**src/rtl/button_conditioner.sv**
```systemverilog
// button_conditioner: per-button sync, debounce, clean level and press/release strobes.
// Optional AUTO_REPEAT_EN adds held-button auto-repeat on btn_press.
module button_conditioner #(
    parameter int N_BTN           = 4,
    parameter int DEBOUNCE_CYCLES = 240000,
    parameter int BTN_ACTIVE_LOW  = 0,
    parameter int REPEAT_DELAY    = 6000000,
    parameter int REPEAT_PERIOD   = 1200000
) (
    input  logic             CLK,
    input  logic             reset_n,
    input  logic [N_BTN-1:0] btn_raw,
    output logic [N_BTN-1:0] btn_level,
    output logic [N_BTN-1:0] btn_press,
    output logic [N_BTN-1:0] btn_release
);
    localparam int CW = $clog2(DEBOUNCE_CYCLES);
    logic [N_BTN-1:0] s1, s2, diff, done, rise, fall, press_nxt;
    logic [CW-1:0]    cnt [N_BTN];
    assign diff = s2 ^ btn_level;
    assign rise = done & s2;
    assign fall = done & ~s2;
    always_comb begin
        done = '0;
        for (int i = 0; i < N_BTN; i++)
            done[i] = diff[i] && (cnt[i] == CW'(DEBOUNCE_CYCLES - 1));
    end
    always_ff @(posedge CLK or negedge reset_n) begin
        if (!reset_n) begin
            s1          <= '0;
            s2          <= '0;
            btn_level   <= '0;
            btn_press   <= '0;
            btn_release <= '0;
            for (int i = 0; i < N_BTN; i++) cnt[i] <= '0;
        end else begin
            s1          <= btn_raw ^ {N_BTN{BTN_ACTIVE_LOW != 0}};
            s2          <= s1;
            btn_level   <= btn_level ^ done;
            btn_press   <= press_nxt;
            btn_release <= fall;
            for (int i = 0; i < N_BTN; i++)
                cnt[i] <= (diff[i] && !done[i]) ? cnt[i] + 1'b1 : '0;
        end
    end
`ifdef AUTO_REPEAT_EN
    localparam int RMAX = (REPEAT_DELAY > REPEAT_PERIOD) ? REPEAT_DELAY : REPEAT_PERIOD;
    localparam int RW   = $clog2(RMAX + 1);
    logic [RW-1:0]    rcnt [N_BTN];
    logic [N_BTN-1:0] first, rep_hit;
    // first selects the initial delay; later repeats use the shorter period
    always_comb begin
        rep_hit = '0;
        for (int i = 0; i < N_BTN; i++)
            rep_hit[i] = btn_level[i] && !fall[i] &&
                (rcnt[i] == (first[i] ? RW'(REPEAT_DELAY - 1) : RW'(REPEAT_PERIOD - 1)));
    end
    assign press_nxt = rise | rep_hit;
    always_ff @(posedge CLK or negedge reset_n) begin
        if (!reset_n) begin
            first <= '1;
            for (int i = 0; i < N_BTN; i++) rcnt[i] <= '0;
        end else begin
            for (int i = 0; i < N_BTN; i++) begin
                rcnt[i]  <= (!btn_level[i] || rep_hit[i]) ? '0 : rcnt[i] + 1'b1;
                first[i] <= !btn_level[i] ? 1'b1 : (rep_hit[i] ? 1'b0 : first[i]);
            end
        end
    end
`else
    assign press_nxt = rise;
`endif
endmodule

```
**config.mk**
```make
export PLATFORM = ihp-sg13g2
export DESIGN_NAME = button_conditioner
export DESIGN_NICKNAME = d
export VERILOG_FILES = /design/src/rtl/button_conditioner.sv
export SDC_FILE = /design/constraint.sdc
export NUM_CORES = 1
export LEC_CHECK = 0
export ABC_CLOCK_PERIOD_IN_PS = 2800
export BUFFER_PORTS_ARGS = -buffer_cell sg13g2_buf_2
export CAP_MARGIN = 10
export CORE_ASPECT_RATIO = 1.4
export CORE_MARGIN = 20
export CORE_UTILIZATION = 55
export CTS_BUF_LIST = sg13g2_buf_8 sg13g2_buf_16
export DETAILED_ROUTE_END_ITERATION = 8
export HOLD_SLACK_MARGIN = 0.03
export PLACE_DENSITY = 0.83
export SETUP_SLACK_MARGIN = 0.3
export SYNTH_ARGS = -nofsm -noshare
export SYNTH_HDL_FRONTEND = slang
export SYNTH_SLANG_ARGS = --single-unit
```
**constraint.sdc**
```tcl
create_clock -name CLK -period 2.8 [get_ports CLK]
set_clock_uncertainty 0.05 [all_clocks]
set_input_delay 0.42 -clock CLK [delete_from_list [all_inputs] [get_ports CLK]]
set_output_delay 0.42 -clock CLK [all_outputs]
set_load 0.1 [all_outputs]
```
==> out/metrics.yaml, run 1 <==
path_cells: "nand4_1, nor4_1, buf_1, buf_2, mux2_1"
syn_avg_cell_area_um2: 18.5
crit_arrival_ps: 1720
row_count: 37
required_ps: 2930
p_int_mw: 2.67
synth_compound_area_frac: 0.00892
drc: 0
syn2layout_area_growth_pct: 10.4
setup_viol: 0
yosys.area_share.xor_xnor: 0.123
final_area_mm2: 0.00898
dp_hpwl_um: 8190
timing.final.hold_violations: 0
critPathKind: "reg2reg"
sw_frac_of_total: 0.137
boundaryPins: 18
cts_setup_buffers: 0
routabilityCongestion: 0.494
mostFrequentLayoutCell: "dfrbpq_1"
tapCellCount: 0
wl_metal2_um: 6500
ant_nets: 0
r2r_cells: 5
num_vias: 3162
instances_no_fill: 479
p_clk_frac: 0.400
synth-main-ff-cell: "dfrbpq_1"
cts-resized-gates: 0
dp_slack_ps: 1240
switchingPower_mw: 0.422
crit_path_end_kind: "register"
grt_first_pass_wirelength_um: 18600
yosysSeqAreaShare: 0.554
cts_buffer_depth: 2
p_comb_frac: 0.015
portBuffers: 17
syn-cell-area_mm2: 0.00813
path_max_fanout: 8
sequentialPowerShare: 0.585
power_density_mw_per_mm2: 345
drv_fanout: 1
wl_metal4_um: 327
ys_ff_latch: 92
die_x_um: 143
viasPerCell: 6.60
setup.worst_path.end: "btn_level[2]$_DFF_PN0_"
grt_max_degree: 17
postSynthCellCount: 440
maxCapViolCount: 0
grt_pass1_vias: 3087
irDropWorstVdd_mv: 3.32
drive_gt1_frac: 0.0835
yosys.area_share.simple: 0.249
antenna_found_initial: 0
regToRegStartpoint: "cnt[18]$_DFF_PN0_"
cts_tree: "done"
status: "complete, but fails checks"
drt_iter0_drc: 155
final_core_util: 0.628
placed_area_mm2: 0.00820
wl_per_cell_um: 23.4
clkSinkCount: 92
insertion_delay_ps: 300
hp-start: "s1[1]$_DFF_PN0_"
synth_comb_area_leader: "simple AND/OR/NAND/NOR gates"
cts_root_buf: "buf_8"
path_clk_slew_ps: 30
yosysUniqueCellTypes: 30
fin_tns_setup_ps: 0
die_y_um: 184
final_cell_mix: "dfrbpq_1, nor3_1, xnor2_1"
cts_made_buffers: 17
drt_wl_total_um: 11200
overflow: 0
relSlewSlack: 0.823
postCtsHoldBufs: 0
startpoint: "cnt[18]$_DFF_PN0_"
syn-num-nets: 446
power_leakage_nw: 385
layout_min_cycle_time_ps: 1590
rsz0062_at_grt: "no"
place_inst: 458
rrSetupSlack_ps: 1210
cp-start-kind: "register"
htreeDepth: 4
worst_slack_ps: 1210
grt_usage: 0.0620
yosysWarningCount: 1
fp.coreArea_mm2: 0.0143
drtPass1Iterations: 4
synth.mux.area_fraction: 0.0112
wl_metal3_um: 4390
fin_nets: 483
fmax_mhz: 628
tightestPinTransition_ps: 444
r2r_end: "btn_level[2]$_DFF_PN0_"
n_antenna_cell: 0
start_util: 0.569
hold_path_class: "reg2reg"
max_stage_delay_ps: 440
violations: "max-fanout violations"
maxSlewViolCount: 0
cp_slowest_cell: "nor4_1"
period_share: 0.568
dieArea_mm2: 0.0263
[synth_stat cells (12+ instances only)]
cell type / instances / share of area
buf_1: 14 / 0.012
buf_2: 12 / 0.013
dfrbpq_1: 92 / 0.55
inv_1: 21 / 0.014
nand2_1: 21 / 0.019
nand3_1: 20 / 0.022
nand4_1: 20 / 0.027
nor2_1: 40 / 0.036
nor3_1: 59 / 0.066
nor4_1: 25 / 0.033
xnor2_1: 54 / 0.096
xor2_1: 15 / 0.027
[worst min-delay path by stage]
stage                            to  slack, ps  cells after the start
floorplan           s2[0]$_DFF_PN0_        130                      0
global placement    s2[2]$_DFF_PN0_        130                      0
detailed placement  s2[2]$_DFF_PN0_        140                      0
CTS                 s1[1]$_DFF_PN0_        140                      1
global route        s1[0]$_DFF_PN0_        110                      1
finish              s2[1]$_DFF_PN0_        150                      0
[power by group through the flow]
stage               logic, mW  clock network (mW)  registers, mW
floorplan              0.0265                   0           1.82
global placement       0.0456                   0           1.82
detailed placement     0.0476                   0           1.82
CTS                    0.0480                1.26           1.81
global route           0.0523                1.30           1.81
finish                 0.0471                1.24           1.81
[layout make-up]
| type | count | area (um^2) |
|---|---|---|
| clock inverter | 4 | 21.8 |
| inverter | 21 | 114 |
| clock buffer | 17 | 749 |
| timing repair buffer | 50 | 396 |
| fill | 686 | 5320 |
| sequential | 92 | 4510 |
| multi-input combinational | 295 | 3190 |
[registers in the layout (all words and copies together), names as in the netlist]
register,count
btn_level,4
btn_press,4
btn_release,4
cnt,72
s1,4
s2,4
[kinds of logic after synthesis]
| logic type | Yosys count |
|---|---|
| simple gates | 214 |
| flops | 92 |
| xor+xnor | 69 |
| buf+inv | 53 |
| compound gates | 7 |
| mux | 5 |
[stage by stage]
| stage | hold slack [ps] | power, mW |
|---|---|---|
| 6_report | 145 | 3.09 |
| 2_1_floorplan | 134 | 1.85 |
| 3_5_place_dp | 139 | 1.87 |
| 4_1_cts | 141 | 3.11 |
| 5_1_grt | 113 | 3.16 |
| 3_3_place_gp | 135 | 1.87 |
[per-layer routing]
layer | track usage | share of wire | vias up
Metal1 | - | - | 1661
Metal2 | 0.174 | 0.58 | 1421
Metal3 | 0.0838 | 0.39 | 80
Metal4 | 0.000702 | 0.029 | 0
Metal5 | 0 | 0 | -
[worst max-delay path: cells and delay by family (launching register included)]
kind	cells	cell delay (ps)
buffers and inverters	2	380
and+or+nand+nor	2	640
muxes	1	170
DFF	1	230
Power figures use the tool's default switching activity.
==> run 2, diff against run 1 <==
--- a/config.mk
+++ b/config.mk
@@ -5,16 +5,17 @@
 export SDC_FILE = /design/constraint.sdc
 export NUM_CORES = 1
 export LEC_CHECK = 0
-export ABC_CLOCK_PERIOD_IN_PS = 2800
+export ABC_AREA = 1
+export ABC_CLOCK_PERIOD_IN_PS = 1300
 export BUFFER_PORTS_ARGS = -buffer_cell sg13g2_buf_2
 export CAP_MARGIN = 10
 export CORE_ASPECT_RATIO = 1.4
 export CORE_MARGIN = 20
-export CORE_UTILIZATION = 55
+export CORE_UTILIZATION = 54
 export CTS_BUF_LIST = sg13g2_buf_8 sg13g2_buf_16
 export DETAILED_ROUTE_END_ITERATION = 8
 export HOLD_SLACK_MARGIN = 0.03
-export PLACE_DENSITY = 0.83
+export PLACE_DENSITY = 0.86
 export SETUP_SLACK_MARGIN = 0.3
 export SYNTH_ARGS = -nofsm -noshare
 export SYNTH_HDL_FRONTEND = slang
==> constraint.sdc (replaced) <==
create_clock -name CLK -period 1.3 [get_ports CLK]
set_clock_uncertainty 0.05 [all_clocks]
set_input_delay 0.195 -clock CLK [delete_from_list [all_inputs] [get_ports CLK]]
set_output_delay 0.195 -clock CLK [all_outputs]
set_load 0.1 [all_outputs]
==> out/metrics.yaml, run 2 <==
status: "complete, but fails checks"
violations: "max-fanout violations, negative setup slack"
sw_frac_of_total: 0.159
syn-num-nets: 420
largest_reg_flops: 72
yosysSeqAreaShare: 0.626
fp.coreArea_mm2: 0.0128
r2r_end: "cnt[69]$_DFF_PN0_"
crit_path_end_kind: "register"
grt_usage: 0.0958
rsz0062_at_grt: "yes"
syn2layout_area_growth_pct: 52.2
irDropWorstVdd_mv: 10.5
dp_hpwl_um: 8500
synth_top_cell_area_share: 0.626
tapCellCount: 0
worst_slack_ps: -560
drt_iter0_drc: 301
cts_made_buffers: 17
routabilityCongestion: 0.498
drive_gt1_frac: 0.407
antenna_found_initial: 0
ant_nets: 0
mostFrequentLayoutCell: "buf_1"
multiInputGateArea_mm2: 0.00294
maxCapViolCount: 0
row_count: 35
p_clk_frac: 0.406
rrSetupSlack_ps: -560
fill_cells: 349
critPathKind: "reg2reg"
drv_fanout: 1
max_flop_register: "cnt"
crit_arrival_ps: 1970
path_max_fanout: 4
final_core_util: 0.854
drtPass1Iterations: 5
yosysUniqueCellTypes: 22
drc: 0
period_share: 1.43
clkSinkCount: 92
sequentialPowerShare: 0.560
required_ps: 1410
syn_avg_cell_area_um2: 17.4
relSlewSlack: 0.895
yosysWarningCount: 1
cts_buffer_depth: 2
num_vias: 4467
boundaryPins: 18
final_cell_mix: "buf_1, dfrbpq_1, buf_2"
r2r_cells: 14
p_comb_frac: 0.033
n_antenna_cell: 0
htreeDepth: 4
die_y_um: 177
seqCellArea_mm2: 0.00453
synthTopCellsByArea: "dfrbpq_1, nor2_1, nor3_1"
portBuffers: 17
setup_viol: 75
cts_tree: "done"
switchingPower_mw: 1.10
synth_most_common_cell: "dfrbpq_1"
yosysTopAreaCell: "dfrbpq_1"
grt_pass1_vias: 3771
power_leakage_nw: 232
fin_nets: 681
p_int_mw: 5.83
overflow: 0
maxSlewViolCount: 0
ys_top_cells_by_count: "dfrbpq_1, nor2_1, nor3_1"
timing.final.hold_violations: 0
power_density_mw_per_mm2: 633
cts_root_buf: "buf_8"
grt_max_degree: 17
path_clk_slew_ps: 30
synth-main-ff-cell: "dfrbpq_1"
hold_path_class: "in2async"
hold_slack_ps: 125
start_util: 0.561
tightestPinTransition_ps: 262
wl_per_cell_um: 31.4
regToRegStartpoint: "cnt[55]$_DFF_PN0_"
viasPerCell: 6.54
total_power_mw: 6.93
fmax_mhz: 538
insertion_delay_ps: 300
syn-cell-area_mm2: 0.00720
postSynthCellCount: 414
dieArea_mm2: 0.0243
die_x_um: 138
cp-start-kind: "register"
layout_min_cycle_time_ps: 1860
ys_ff_latch: 92
grt_first_pass_wirelength_um: 25700
drt_wl_total_um: 21400
[run 2: cell count changes after synthesis, moves of 12 or more]
cell     delta
buf_2      -12
xnor2_1    -51
inv_1      +38
nor2_1     +41
nor4_1     -19
[run 2: cells by family (layout without fill, tap and decap cells)]
kind of cell / count (synthesis) / after routing / synth area share
xor gates and xnor gates: 7 / 7 / 0.0141
and+or+nand+nor: 247 / 247 / 0.305
AOI/OAI and AO/OA: 5 / 5 / 0.00630
DFF: 92 / 92 / 0.626
buffers and inverters: 63 / 332 / 0.0486
[run 2: cell type report]
| class | instances | share of cell area |
|---|---|---|
| Clock buffer | 17 | 0.0684 |
| Timing Repair Buffer | 246 | 0.210 |
| Inverter | 59 | 0.0356 |
| Clock inverter | 10 | 0.00497 |
| Multi-Input combinational cell | 259 | 0.268 |
| Sequential cell | 92 | 0.413 |
[run 2: critical path, cell delays in order, from the launching register on]
cell and delay [ps]:
dfrbpq_2 220, nand2_2 80, nor2b_2 80, nand2_2 80, nor2b_2 90, nand2_2 90
nor2b_2 110, nand2_2 80, nor2_2 80, nand4_1 100, buf_2 120, nor4_2 190
buf_1 150, o21ai_1 110, nor2b_1 100
[run 2: per-layer routing]
metal	vias up	GRT usage	wire length [um]
Metal4	14	0.0183	3560
Metal1	1939	-	-
Metal5	-	0	32
Metal2	2109	0.284	11200
Metal3	405	0.108	6610
[run 2: timing repair]
item	in CTS	in global routing
setup buffers	79	48
hold endpoints to repair	4	0
hold buffers	4	0
pin swaps	21	36
endpoints found under the setup margin	76	85
resized for setup	56	97
[run 2: power by group through the flow]
stage | Clock, mW | Combinational, mW | Sequential (mW)
final | 2.82 | 0.231 | 3.89
after global placement | 0 | 0.147 | 3.91
after global routing | 2.93 | 0.244 | 3.89
after detailed placement | 0 | 0.153 | 3.91
after floorplan | 0 | 0.0628 | 3.91
after CTS | 2.76 | 0.189 | 3.88
[run 2: worst max path at each step]
stage	from	end
6_report	cnt[55]$_DFF_PN0_	cnt[69]$_DFF_PN0_
5_1_grt	cnt[55]$_DFF_PN0_	cnt[69]$_DFF_PN0_
3_5_place_dp	cnt[20]$_DFF_PN0_	cnt[35]$_DFF_PN0_
4_1_cts	cnt[19]$_DFF_PN0_	cnt[35]$_DFF_PN0_
2_1_floorplan	cnt[19]$_DFF_PN0_	cnt[35]$_DFF_PN0_
3_3_place_gp	cnt[54]$_DFF_PN0_	cnt[71]$_DFF_PN0_
[run 2: metrics by stage]
stage	worst slack, ps	cells	cell area (um^2)	TNS [ps]
after global placement	-89.2	525	8450	-957
after CTS	-205	635	10100	-3530
after detailed placement	-258	525	8450	-2950
final	-560	683	11000	-17580
after global routing	-627	683	11000	-23870
after floorplan	-198	414	7560	-1850
==> run 3, diff against run 2 <==
--- a/config.mk
+++ b/config.mk
@@ -7,15 +7,15 @@
 export LEC_CHECK = 0
 export ABC_AREA = 1
 export ABC_CLOCK_PERIOD_IN_PS = 1300
-export BUFFER_PORTS_ARGS = -buffer_cell sg13g2_buf_2
 export CAP_MARGIN = 10
 export CORE_ASPECT_RATIO = 1.4
 export CORE_MARGIN = 20
-export CORE_UTILIZATION = 54
+export CORE_UTILIZATION = 55
 export CTS_BUF_LIST = sg13g2_buf_8 sg13g2_buf_16
 export DETAILED_ROUTE_END_ITERATION = 8
+export DONT_BUFFER_PORTS = 1
 export HOLD_SLACK_MARGIN = 0.03
-export PLACE_DENSITY = 0.86
+export PLACE_DENSITY = 0.85
 export SETUP_SLACK_MARGIN = 0.3
 export SYNTH_ARGS = -nofsm -noshare
 export SYNTH_HDL_FRONTEND = slang
==> out/metrics.yaml, run 3 (synthesis results as in run 2) <==
num_vias: 4129
drv_fanout: 1
largest_reg_flops: 72
violations: "negative hold slack, max-fanout violations, negative setup slack"
viasPerCell: 6.51
timing.final.hold_violations: 31
postCtsHoldBufs: 4
maxSlewViolCount: 0
syn2layout_area_growth_pct: 46.5
setup_viol: 78
grt_max_degree: 93
cts_buffer_depth: 2
drt_wl_total_um: 18600
layout_min_cycle_time_ps: 1700
drtPass1Iterations: 4
cp-start-kind: "register"
rsz0062_at_grt: "yes"
die_x_um: 137
power_density_mw_per_mm2: 650
grt_first_pass_wirelength_um: 23200
worst_slack_ps: -399
hold_path_class: "in2async"
fmax_mhz: 589
power_leakage_nw: 246
dieArea_mm2: 0.0240
mostFrequentLayoutCell: "buf_1"
hold_slack_ps: -48.2
tightestPinTransition_ps: 273
critPathKind: "reg2reg"
crit_path_end_kind: "register"
drt_iter0_drc: 463
grt_usage: 0.0876
dp_hpwl_um: 6900
routabilityCongestion: 0.487
clkSinkCount: 92
fill_cells: 382
final_area_mm2: 0.0105
placed_area_mm2: 0.00814
crit_arrival_ps: 1830
max_flop_register: "cnt"
cts_made_buffers: 17
overflow: 0
required_ps: 1430
final_core_util: 0.826
start_util: 0.564
drc: 0
portBuffers: 0
antenna_found_initial: 0
cts_root_buf: "buf_8"
status: "complete, but fails checks"
path_max_fanout: 5
row_count: 35
die_y_um: 175
period_share: 1.31
path_clk_slew_ps: 30
fp.coreArea_mm2: 0.0128
dp_slack_ps: -156
grt_pass1_vias: 3562
maxCapViolCount: 0
final_cell_mix: "buf_1, dfrbpq_1, nor3_2"
ant_nets: 0
tapCellCount: 0
fin_nets: 628
drive_gt1_frac: 0.431
relSlewSlack: 0.891
cts_tree: "done"
rrSetupSlack_ps: -400
n_antenna_cell: 0
seqCellArea_mm2: 0.00454
htreeDepth: 4
irDropWorstVdd_mv: 6.38
multiInputGateArea_mm2: 0.00296
wl_per_cell_um: 29.3
boundaryPins: 18
insertion_delay_ps: 300
[run 3: cell count changes in the layout (fill, tap and decap cells not counted), moves of 4 or more]
cell	previous run	this run
buf_1	154	116
buf_2	66	57
buf_4	5	0
dfrbpq_1	80	73
dfrbpq_2	12	19
inv_1	45	49
inv_2	17	21
inv_4	7	3
[run 3: metal layers]
metal | global-route usage | up-vias | wire length [um]
Metal5 | 0 | - | 5
Metal4 | 0.00248 | 2 | 2640
Metal3 | 0.104 | 339 | 5870
Metal2 | 0.260 | 1949 | 10100
Metal1 | - | 1839 | -
[run 3: timing repair]
item / CTS / global route
setup buffers: 93 / 17
hold endpoints to repair: 67 / 38
pin swaps: 19 / 26
setup endpoints to repair: 88 / 83
resized for setup: 91 / 73
[run 3: power by group]
group,switching [mW],internal (mW),total [mW]
sequential,0.0167,3.87,3.88
combinational,0.0740,0.0726,0.147
clock,0.945,1.87,2.82
[run 3: layout make-up]
| type | count | area share |
|---|---|---|
| Clock inverter | 14 | 0.00723 |
| Sequential cell | 92 | 0.431 |
| Multi-Input combinational cell | 259 | 0.280 |
| Clock buffer | 17 | 0.0711 |
| Timing Repair Buffer | 193 | 0.175 |
| Inverter | 59 | 0.0356 |
[run 3: worst paths after layout]
| check | start | cells past startpoint | endpoint |
|---|---|---|---|
| worst max register to register | cnt[36]$_DFF_PN0_ | 15 | cnt[53]$_DFF_PN0_ |
| worst min register to register | s1[1]$_DFF_PN0_ | 0 | s2[1]$_DFF_PN0_ |
| worst min-delay path | reset_n | 0 | cnt[66]$_DFF_PN0_ |
| worst max-delay path | cnt[36]$_DFF_PN0_ | 15 | cnt[53]$_DFF_PN0_ |
| max in group asynchronous | reset_n | 0 | cnt[19]$_DFF_PN0_ |
| min in group CLK | s1[1]$_DFF_PN0_ | 0 | s2[1]$_DFF_PN0_ |
[run 3: through the flow]
step	total power, mW	instances	hold slack, ps	TNS (ps)
2_1_floorplan	3.98	414	134	-1850
3_3_place_gp	4.00	489	135	-732
3_5_place_dp	4.01	489	135	-2000
4_1_cts	6.79	617	-28.1	-3230
5_1_grt	6.99	634	-56.0	-22990
6_report	6.85	634	-48.2	-16900
[run 3: worst max-delay path, cell delays in order, from the launching register on]
cell and delay [ps]:
dfrbpq_2 190, nand2_2 70, nor2b_2 90, nand2_2 70
nor2b_2 70, nand2_2 70, nor2b_2 70, nand2_2 70
nor2_2 90, nand4_1 180, buf_2 150, nor4_2 90
buf_2 140, nand3_1 90, nand2_1 50, nor2_1 40
